`config.mk`:
```
export PLATFORM = ihp-sg13g2
export DESIGN_NAME = id_hazard_sequencer
export DESIGN_NICKNAME = d
export VERILOG_FILES = /design/src/rtl/id_hazard_sequencer.sv
export SDC_FILE = /design/constraint.sdc
export NUM_CORES = 1
export LEC_CHECK = 0
export BUFFER_PORTS_ARGS = -buffer_cell sg13g2_buf_4
export CORE_UTILIZATION = 55
export CTS_CLUSTER_SIZE = 7
export DETAILED_ROUTE_END_ITERATION = 10
export GPL_TIMING_DRIVEN = 0
export PLACE_DENSITY = 0.83
export REMOVE_ABC_BUFFERS = 1
export SETUP_SLACK_MARGIN = 0.4
export SLEW_MARGIN = 15
export SYNTH_ARGS = -nofsm -noshare
export SYNTH_HDL_FRONTEND = slang
export SYNTH_SLANG_ARGS = --single-unit
```
`constraint.sdc`:
```
create_clock -name clk -period 4.7 [get_ports clk]
set_clock_uncertainty 0.15 [all_clocks]
set_input_delay 0.47 -clock clk [delete_from_list [all_inputs] [get_ports clk]]
set_output_delay 0.47 -clock clk [all_outputs]
set_load 0.005 [all_outputs]
```
`src/rtl/id_hazard_sequencer.sv`:
```
// rtl/id_hazard_sequencer.sv - ID-stage hazard sequencer: stall/bubble/flush control with perf counters
//
// Purpose: decides per cycle whether to hold PC and IF/ID, inject a bubble into
// ID/EX, or flush IF/ID on a taken branch resolved in ID. Multi-cycle stalls
// (branch after load) are carried by a two-state FSM.
//
// Ports:
//   clk, rst                      clock, synchronous active-high reset
//   id_*                          IF/ID instruction fields and branch info
//   ex_reg_write/ex_mem_read/ex_dst   ID/EX control bits and destination
//   mem_mem_read/mem_dst          EX/MEM load bit and destination
//   ext_stall                     external freeze request
//   pc_hold, ifid_hold, idex_hold, idex_bubble, ifid_flush, pc_sel_branch
//                                 combinational pipeline control outputs
//   stall_cnt, flush_cnt          saturating performance counters

module id_hazard_sequencer #(
    parameter int CNT_W = 16
) (
    input  logic             clk,
    input  logic             rst,
    input  logic             id_valid,
    input  logic [4:0]       id_rs,
    input  logic [4:0]       id_rt,
    input  logic             id_uses_rs,
    input  logic             id_uses_rt,
    input  logic             id_is_branch,
    input  logic             branch_taken,
    input  logic             ex_reg_write,
    input  logic             ex_mem_read,
    input  logic [4:0]       ex_dst,
    input  logic             mem_mem_read,
    input  logic [4:0]       mem_dst,
    input  logic             ext_stall,
    output logic             pc_hold,
    output logic             ifid_hold,
    output logic             idex_hold,
    output logic             idex_bubble,
    output logic             ifid_flush,
    output logic             pc_sel_branch,
    output logic [CNT_W-1:0] stall_cnt,
    output logic [CNT_W-1:0] flush_cnt
);

    typedef enum logic {
        RUN   = 1'b0,
        STALL = 1'b1
    } state_t;

    state_t           state_q, state_d;
    logic [1:0]       rem_q, rem_d;
    logic [CNT_W-1:0] stall_cnt_q, flush_cnt_q;

    logic       rs_live, rt_live;
    logic       ex_match, mem_match;
    logic [1:0] need_n;

    // A source only counts when the instruction is real, actually reads it,
    // and it is not $zero (writes to r0 are discarded, so no dependency).
    assign rs_live   = id_valid && id_uses_rs && (id_rs != 5'd0);
    assign rt_live   = id_valid && id_uses_rt && (id_rt != 5'd0);
    assign ex_match  = (rs_live && (id_rs == ex_dst))  || (rt_live && (id_rt == ex_dst));
    assign mem_match = (rs_live && (id_rs == mem_dst)) || (rt_live && (id_rt == mem_dst));

    // Required stall count. Branches compare in ID, so they also wait on ALU
    // results in EX and on loads still in MEM; ordinary ops rely on forwarding
    // and only wait on a load in EX. Rules combine by maximum, never by sum.
    always_comb begin
        need_n = 2'd0;
        if (!id_is_branch) begin
            if (ex_mem_read && ex_match) begin
                need_n = 2'd1;
            end
        end else begin
            if (mem_mem_read && mem_match) begin
                need_n = 2'd1;
            end
            if (ex_reg_write && ex_match) begin
                need_n = ex_mem_read ? 2'd2 : 2'd1;
            end
        end
    end

    always_comb begin
        state_d       = state_q;
        rem_d         = rem_q;
        pc_hold       = 1'b0;
        ifid_hold     = 1'b0;
        idex_hold     = 1'b0;
        idex_bubble   = 1'b0;
        ifid_flush    = 1'b0;
        pc_sel_branch = 1'b0;

        if (rst) begin
            state_d = RUN;
            rem_d   = 2'd0;
        end else if (ext_stall) begin
            // Full freeze: nothing advances, FSM and rem hold their values.
            pc_hold   = 1'b1;
            ifid_hold = 1'b1;
            idex_hold = 1'b1;
        end else begin
            unique case (state_q)
                RUN: begin
                    if (need_n != 2'd0) begin
                        pc_hold     = 1'b1;
                        ifid_hold   = 1'b1;
                        idex_bubble = 1'b1;
                        rem_d       = need_n - 2'd1;
                        state_d     = (need_n > 2'd1) ? STALL : RUN;
                    end else if (id_is_branch && branch_taken) begin
                        pc_sel_branch = 1'b1;
                        ifid_flush    = 1'b1;
                    end
                end
                STALL: begin
                    // Hazards are not re-evaluated here; the count was fixed
                    // when the stall started.
                    pc_hold     = 1'b1;
                    ifid_hold   = 1'b1;
                    idex_bubble = 1'b1;
                    rem_d       = rem_q - 2'd1;
                    if (rem_q <= 2'd1) begin
                        rem_d   = 2'd0;
                        state_d = RUN;
                    end
                end
                default: begin
                    state_d = RUN;
                    rem_d   = 2'd0;
                end
            endcase
        end
    end

    always_ff @(posedge clk) begin
        if (rst) begin
            state_q     <= RUN;
            rem_q       <= 2'd0;
            stall_cnt_q <= '0;
            flush_cnt_q <= '0;
        end else begin
            state_q <= state_d;
            rem_q   <= rem_d;
            if (idex_bubble && (stall_cnt_q != {CNT_W{1'b1}})) begin
                stall_cnt_q <= stall_cnt_q + 1'b1;
            end
            if (ifid_flush && (flush_cnt_q != {CNT_W{1'b1}})) begin
                flush_cnt_q <= flush_cnt_q + 1'b1;
            end
        end
    end

    assign stall_cnt = stall_cnt_q;
    assign flush_cnt = flush_cnt_q;

endmodule

```
`ihp-sg13g2_excerpts/config.mk`:
```
# Some lines of ihp-sg13g2/config.mk
# The design's config.mk overrides what is set with ?=.
export DONT_USE_CELLS += \
sg13g2_lgcp_1 \
sg13g2_sighold \
sg13g2_slgcp_1 \
sg13g2_dfrbp_2
export MIN_ROUTING_LAYER    ?= Metal2
export MAX_ROUTING_LAYER    ?= Metal5
```
`ihp-sg13g2_excerpts/tech.lef`:
```
# Some lines of ihp-sg13g2/lef/sg13g2_tech.lef
LAYER Metal1
  TYPE ROUTING ;
  DIRECTION HORIZONTAL ;
  PITCH 0.42 ;
  WIDTH 0.16 ;
END Metal1
LAYER Metal2
  TYPE ROUTING ;
  DIRECTION VERTICAL ;
  PITCH 0.48 ;
  WIDTH 0.20 ;
END Metal2
LAYER Metal3
  TYPE ROUTING ;
  DIRECTION HORIZONTAL ;
  PITCH 0.42 ;
  WIDTH 0.20 ;
END Metal3
LAYER Metal4
  TYPE ROUTING ;
  DIRECTION VERTICAL ;
  PITCH 0.48 ;
  WIDTH 0.20 ;
END Metal4
LAYER Metal5
  TYPE ROUTING ;
  DIRECTION HORIZONTAL ;
  PITCH 0.42 ;
  WIDTH 0.20 ;
END Metal5
# Some lines of ihp-sg13g2/lef/sg13g2_stdcell.lef
SITE CoreSite
  CLASS CORE ;
  SIZE 0.48 BY 3.78 ;
END CoreSite
```
`ihp-sg13g2_excerpts/setRC.tcl`:
```
# Some lines of ihp-sg13g2/setRC.tcl
# Resistance in kohm and capacitance in pF, per um of wire. Final timing uses extracted values instead.
set_layer_rc -layer Metal2 -resistance 2.53519E-03 -capacitance 1.69121E-04
set_layer_rc -layer Metal3 -resistance 1.54329E-03 -capacitance 1.82832E-04
set_layer_rc -layer Metal4 -resistance 6.31424E-04 -capacitance 1.66454E-04
set_layer_rc -layer Metal5 -resistance 6.84051E-04 -capacitance 8.57431E-05
set_wire_rc -signal -resistance 2.07259E-03 -capacitance 1.73072E-04
set_wire_rc -clock -resistance 2.48603E-03 -capacitance 1.44812E-04
```
`ihp-sg13g2_excerpts/cells.lib`:
```
/* An excerpt, not the whole library; the values are those that the flow read. It holds, for a
   selection of cell families, the type with the most total area after synthesis. It also covers
   part of the worst setup path after synthesis. Delay tables are given for some arcs of that path.
   Other cells, attributes and tables are omitted. */
/* ihp-sg13g2/lib/sg13g2_stdcell_typ_1p20V_25C.lib */
library (sg13g2_stdcell_typ_1p20V_25C) {
  delay_model : table_lookup;
  capacitive_load_unit (1,pf);
  leakage_power_unit : "1pW";
  time_unit : "1ns";
  voltage_unit : "1V";
  nom_temperature : 25;
  nom_voltage : 1.2;
  operating_conditions (sg13g2_stdcell_typ_1p20V_25C) {
    process : 1;
    temperature : 25;
    voltage : 1.2;
  }
  lu_table_template (TIMING_DELAY_7x7ds1) {
    variable_1 : input_net_transition;
    variable_2 : total_output_net_capacitance;
  }
  cell (sg13g2_a21oi_1) {
    area : 9.072;
    pin (Y) {
      direction : "output";
      function : "!((A1*A2)+B1)";
      timing () {
        related_pin : "A2";
        timing_sense : negative_unate;
        timing_type : combinational;
        cell_fall (TIMING_DELAY_7x7ds1) {
          index_1 ("0.0186, 0.0966, 0.174, 0.3294, 0.6408, 1.263, 2.5074");
          index_2 ("0.001, 0.0234, 0.039, 0.0648, 0.108, 0.18, 0.3");
          values ( \
            "0.0437264, 0.138243, 0.202253, 0.307777, 0.484323, 0.777835, 1.26719", \
            "0.0725252, 0.175583, 0.240124, 0.345771, 0.522307, 0.816419, 1.30523", \
            "0.0914559, 0.207923, 0.275062, 0.381905, 0.558629, 0.85247, 1.34211", \
            "0.117786, 0.261257, 0.336195, 0.449849, 0.629933, 0.924408, 1.41415", \
            "0.153592, 0.344823, 0.436272, 0.566693, 0.762833, 1.06775, 1.55973", \
            "0.200996, 0.46861, 0.587389, 0.752247, 0.983912, 1.32493, 1.84301", \
            "0.265774, 0.637842, 0.805929, 1.027, 1.32473, 1.73945, 2.33171" \
          );
        }
      }
    }
    pin (A1) {
      direction : "input";
      capacitance : 0.00301392;
    }
    pin (A2) {
      direction : "input";
      capacitance : 0.00304949;
    }
    pin (B1) {
      direction : "input";
      capacitance : 0.00287829;
    }
  }
  cell (sg13g2_buf_2) {
    area : 9.072;
    pin (X) {
      direction : "output";
      function : "A";
      timing () {
        related_pin : "A";
        timing_sense : positive_unate;
        timing_type : combinational;
        cell_rise (TIMING_DELAY_7x7ds1) {
          index_1 ("0.0186, 0.0966, 0.174, 0.3294, 0.6408, 1.263, 2.5074");
          index_2 ("0.001, 0.0468, 0.078, 0.1296, 0.216, 0.36, 0.6");
          values ( \
            "0.0560683, 0.126202, 0.169967, 0.241918, 0.362315, 0.562233, 0.895548", \
            "0.0935084, 0.164723, 0.20844, 0.280341, 0.400506, 0.601202, 0.934418", \
            "0.117733, 0.190429, 0.234213, 0.306203, 0.42641, 0.626761, 0.960431", \
            "0.152792, 0.229717, 0.272788, 0.344359, 0.46425, 0.664215, 0.997503", \
            "0.200937, 0.287749, 0.330368, 0.401223, 0.520785, 0.719891, 1.05289", \
            "0.26609, 0.368462, 0.411913, 0.48229, 0.601108, 0.800279, 1.13212", \
            "0.354724, 0.48041, 0.528316, 0.600564, 0.719995, 0.917843, 1.24889" \
          );
        }
      }
    }
    pin (A) {
      direction : "input";
      capacitance : 0.00261926;
    }
  }
  cell (sg13g2_dfrbpq_1) {
    area : 48.9888;
    cell_leakage_power : 510.516;
    pin (Q) {
      direction : "output";
      function : "IQ";
    }
    pin (CLK) {
      direction : "input";
      capacitance : 0.00276968;
    }
    pin (D) {
      direction : "input";
      capacitance : 0.00141962;
    }
    pin (RESET_B) {
      direction : "input";
      capacitance : 0.00508666;
    }
    ff (IQ,IQN) {
      clear : "RESET_B'";
      clocked_on : "CLK";
      next_state : "D";
    }
  }
  cell (sg13g2_mux2_1) {
    area : 18.144;
    cell_leakage_power : 246.339;
    pin (X) {
      direction : "output";
      function : "(!S*A0)+(S*A1)";
    }
    pin (A0) {
      direction : "input";
      capacitance : 0.00278055;
    }
    pin (A1) {
      direction : "input";
      capacitance : 0.00288461;
    }
    pin (S) {
      direction : "input";
      capacitance : 0.00505031;
    }
  }
  cell (sg13g2_nor4_2) {
    area : 21.7728;
    pin (Y) {
      direction : "output";
      function : "!(A+B+C+D)";
      timing () {
        related_pin : "A";
        timing_sense : negative_unate;
        timing_type : combinational;
        cell_rise (TIMING_DELAY_7x7ds1) {
          index_1 ("0.0186, 0.0966, 0.174, 0.3294, 0.6408, 1.263, 2.5074");
          index_2 ("0.001, 0.0468, 0.078, 0.1296, 0.216, 0.36, 0.6");
          values ( \
            "0.111204, 0.386114, 0.570494, 0.875226, 1.38517, 2.23498, 3.65122", \
            "0.13666, 0.41212, 0.597162, 0.9026, 1.41326, 2.26325, 3.67965", \
            "0.153314, 0.431654, 0.616906, 0.92241, 1.43355, 2.28362, 3.69974", \
            "0.175937, 0.465974, 0.651832, 0.95763, 1.47227, 2.31937, 3.73643", \
            "0.202236, 0.523651, 0.715443, 1.02435, 1.53574, 2.3867, 3.80406", \
            "0.226634, 0.61119, 0.819002, 1.14323, 1.66535, 2.51877, 3.93516", \
            "0.251214, 0.738489, 0.981652, 1.3404, 1.89618, 2.77534, 4.20275" \
          );
        }
      }
    }
    pin (A) {
      direction : "input";
      capacitance : 0.00575888;
    }
    pin (B) {
      direction : "input";
      capacitance : 0.00571716;
    }
    pin (C) {
      direction : "input";
      capacitance : 0.00567206;
    }
    pin (D) {
      direction : "input";
      capacitance : 0.00553397;
    }
  }
  cell (sg13g2_xor2_1) {
    area : 14.5152;
    cell_leakage_power : 184.817;
    pin (X) {
      direction : "output";
      function : "(A^B)";
    }
    pin (A) {
      direction : "input";
      capacitance : 0.00574527;
    }
    pin (B) {
      direction : "input";
      capacitance : 0.00513561;
    }
  }
}
```
Cells and area after synthesis, for the excerpt's cell types
- cells by type (cell type ; count ; total area (um2)):
    dfrbpq_1 ; 35 ; 1714.6
    xor2_1 ; 19 ; 275.8
    mux2_1 ; 15 ; 272.2
    nor4_2 ; 8 ; 174.2
    a21oi_1 ; 10 ; 90.7
    buf_2 ; 4 ; 36.3
    types not in the excerpt (28) ; 194 ; 1807.1
    all cells ; 285 ; 4370.8

Cell delays on the worst setup path before layout
No wires, ideal clock.
- path type: input to output
- arrival at the input port: 0.4700 ns
- arcs (cell type ; timing arc ; edge in and out ; input slew (ns) ; fanout ; load (pF) ; cell delay (ns) ; output arrival (ns)):
    nor4_2 ; A -> Y ; fall -> rise ; 0.0000 ; 2 ; 0.0061 ; 0.1357 ; 0.6057
    a221oi_1 ; A2 -> Y ; rise -> fall ; 0.1128 ; 1 ; 0.0029 ; 0.1024 ; 0.7081
    a22oi_1 ; B1 -> Y ; fall -> rise ; 0.0741 ; 4 ; 0.0118 ; 0.1440 ; 0.8522
    o21ai_1 ; A1 -> Y ; rise -> fall ; 0.1413 ; 2 ; 0.0084 ; 0.1194 ; 0.9716
    nor3_2 ; A -> Y ; fall -> rise ; 0.0803 ; 3 ; 0.0143 ; 0.1497 ; 1.1213
    buf_2 ; A -> X ; rise -> rise ; 0.1281 ; 10 ; 0.0296 ; 0.1482 ; 1.2695
    a21oi_1 ; A2 -> Y ; rise -> fall ; 0.0731 ; 2 ; 0.0072 ; 0.0918 ; 1.3614
    buf_1 ; A -> X ; fall -> fall ; 0.0697 ; 1 ; 0.0050 ; 0.0842 ; 1.4456
- arrival: 1.4456 ns
- data required time: 4.0800 ns
- path slack: 2.6344 ns

==> metrics.cfg <==
[sta]
drv_slew=0
fin_crit_sh=0.542
rsz0062_at_grt=no
max_slew_margin=0.862
finalWorstSetupSlack_ps=2150
layout_min_cycle_time_ps=2550
fin_hold_ws_ps=142
drv_fanout=0
max_freq_mhz=392
hold_violations=0
setup_viol_count_final=0
tightest_slew_ps=345
fin_setup_tns_ps=0

[setup_path]
max_stage_delay_ps=220
worst_ep_arrival_time_ps=1930
cp_num_buf_inv=4
r2r_slack_ps=2810
cp.depth=11
path_cells=buf_4 -> nor4_2 -> a221oi_1 -> a22oi_1 -> o21ai_1 -> nor3_2 -> buf_1 -> buf_1 -> or2_1 -> nor2_1 -> buf_4
cp-end-kind=output pin
cp-startpoint=id_rs[2]
crit_path_max_fanout=8
worstSetupPathType=in -> out
cp-start-kind=input pin
timing.rr.start=stall_cnt[1]$_SDFFE_PP0P_
timing.critical_path.to=idex_bubble
r2r_cells=6
required_ps=4080
r2r_end=stall_cnt[7]$_SDFFE_PP0P_
crit_slowest_cell=buf_1
crit_family=buffers and inverters

[route]
final_antenna_net_count=0
routedWlPerCell_um=22.9
drc=0
num_vias=2258
firstDrtPassIters=4
wirelength_mm=9.24
dr.first_iter.drc_count=161
viasPerCell=5.59

[logic_synthesis]
synth_top_area_share=0.392
synth_top_area_cell=dfrbpq_1
synthTopCellsByArea=dfrbpq_1, xor2_1, mux2_1
ys_seq_area_frac=0.392
yosys_warnings=1
ys_ff_latch=35
syn_area_um2=4370
synthDistinctLibCells=34
synthCells=285
syn_avg_cell_area_um2=15.3

[floorplan]
die_area_um2=15400
ios=69
fp.dieW_um=124
tap_cells=0
die_y_um=124
num_rows=23
fp.coreArea_um2=7720
start_util=0.566

[global_route]
grt_pass1_vias=2344
grt_max_degree=9
gr-total-overflow=0
grt_use_total=0.0843
grt_pass1_wl_mm=14.8
antenna_found_initial=0

[finish]
area_delta_synth_final_pct=31.6
final_cells=404
stdcell_area_um2=5750
finalCoreUtilization=0.745
final_nets=432
antenna_cells=0
drive_gt1_frac=0.218

[power]
ir_drop_mv=0.953
total_power_uw=601
power_density_nw_per_um2=104
leakage_nw=153

[clock_network]
clockBufferDepth=2
hold_buffers=0
postCtsSetupRepairBufs=0
cts-root-buf=buf_4
ctsResizeCount=0
cts_tree=done
clk_latency_ps=220
cts_inserted_buffers=9
htreeDepth=3
clkSinkCount=35
clkTransAtPathRegs_ps=40

[min_path]
hold_class=reg -> reg

[status]
status=complete, no violations

[place]
pre_cts_ws_ps=2150
gp_congestion=0.566
place_area_um2=5600
placed_cells=390
port_buffers=68
dp_hpwl_mm=7.39

[flow_run]
drv_cap=0

area by class of cell:
class                           instances  area [µm²]
Tie cell                               35         254
Fill cell                             388        1970
Multi-Input combinational cell        218        2420
Clock inverter                          5        27.2
Sequential cell                        35        1710
Timing Repair Buffer                   86        1120
Inverter                               16        87.1
Clock buffer                            9         131
synth_stat cells:
library cell and instances:
and4_1 4, nor2_1 28, nand3_1 8, nor3_2 1, nor4_1 7, and4_2 1, buf_4 1, or4_1 3
nor4_2 8, or3_1 4, buf_8 1, buf_1 9, nor3_1 14, nand2_1 19, xor2_1 19, a21o_1 1
a22oi_1 2, tiehi 1, nor2b_1 20, nand2b_1 7, dfrbpq_1 35, nand4_1 14, xnor2_1 5, or2_1 5
mux2_1 15, o21ai_1 8, buf_2 4, a21oi_1 10, and3_1 3, inv_1 16, and2_1 4, nor2_2 1
a221oi_1 6, nand3b_1 1
kinds of logic after synthesis:
group	Yosys count	share of synthesized area
AND/OR/NAND/NOR	152	0.347
buffers and inverters	31	0.0519
multiplexers	15	0.0623
XOR/XNOR	24	0.0797
AO/OA/AOI/OAI	27	0.0652
other	1	0.00166
flip-flops	35	0.392
metal layers:
metal | wire [µm] | vias up | global-route usage
Metal5 | 0 | - | 0
Metal4 | 271 | 0 | 0
Metal3 | 3820 | 60 | 0.121
Metal2 | 5150 | 971 | 0.231
Metal1 | - | 1227 | -
layout by cell type, fill, tap and decap left out:
cell | netlist | final
nand2_1 | 19 | 19
nand3_1 | 8 | 8
nor3_2 | 1 | 1
and4_1 | 4 | 4
inv_1 | 16 | 21
nand4_1 | 14 | 14
mux2_1 | 15 | 15
buf_1 | 9 | 18
nand2b_1 | 7 | 7
and2_1 | 4 | 4
o21ai_1 | 8 | 8
a221oi_1 | 6 | 6
nor2_1 | 28 | 28
nor2_2 | 1 | 1
or3_1 | 4 | 4
a21o_1 | 1 | 1
xor2_1 | 19 | 19
tiehi | 1 | 35
buf_4 | 1 | 77
nor4_2 | 8 | 8
nor3_1 | 14 | 14
a22oi_1 | 2 | 2
or2_1 | 5 | 5
nor2b_1 | 20 | 20
and3_1 | 3 | 3
nor4_1 | 7 | 7
and4_2 | 1 | 1
a21oi_1 | 10 | 10
or4_1 | 3 | 3
xnor2_1 | 5 | 5
nand3b_1 | 1 | 1
dfrbpq_1 | 35 | 35
worst min path at each step:
stage | start | to | slack (ps) | cells after the start
floorplan | rem_q[1]$_SDFFE_PP0P_ | rem_q[1]$_SDFFE_PP0P_ | 110 | 2
finish | rem_q[1]$_SDFFE_PP0P_ | rem_q[1]$_SDFFE_PP0P_ | 140 | 2
global placement | rem_q[1]$_SDFFE_PP0P_ | rem_q[1]$_SDFFE_PP0P_ | 130 | 2
global route | rem_q[1]$_SDFFE_PP0P_ | rem_q[1]$_SDFFE_PP0P_ | 170 | 2
CTS | rem_q[1]$_SDFFE_PP0P_ | rem_q[1]$_SDFFE_PP0P_ | 150 | 2
detailed placement | rem_q[1]$_SDFFE_PP0P_ | rem_q[1]$_SDFFE_PP0P_ | 130 | 2
state kept, by name, indices dropped and copies added, names as in the netlist:
| name | count |
|---|---|
| flush_cnt | 16 |
| rem_q | 2 |
| state_q | 1 |
| stall_cnt | 16 |
tightest hold or removal path, cell delays in order (launching register included):
cell and delay [ps]:
dfrbpq_1 190, inv_1 30, nor3_1 40
power by group:
group          total [mW]  internal (mW)  switching, mW
Combinational      0.0509         0.0251         0.0258
Sequential          0.403          0.403       0.000578
Clock               0.146         0.0733         0.0728
Total               0.601          0.501         0.0992
Power figures use the tool's default switching activity.
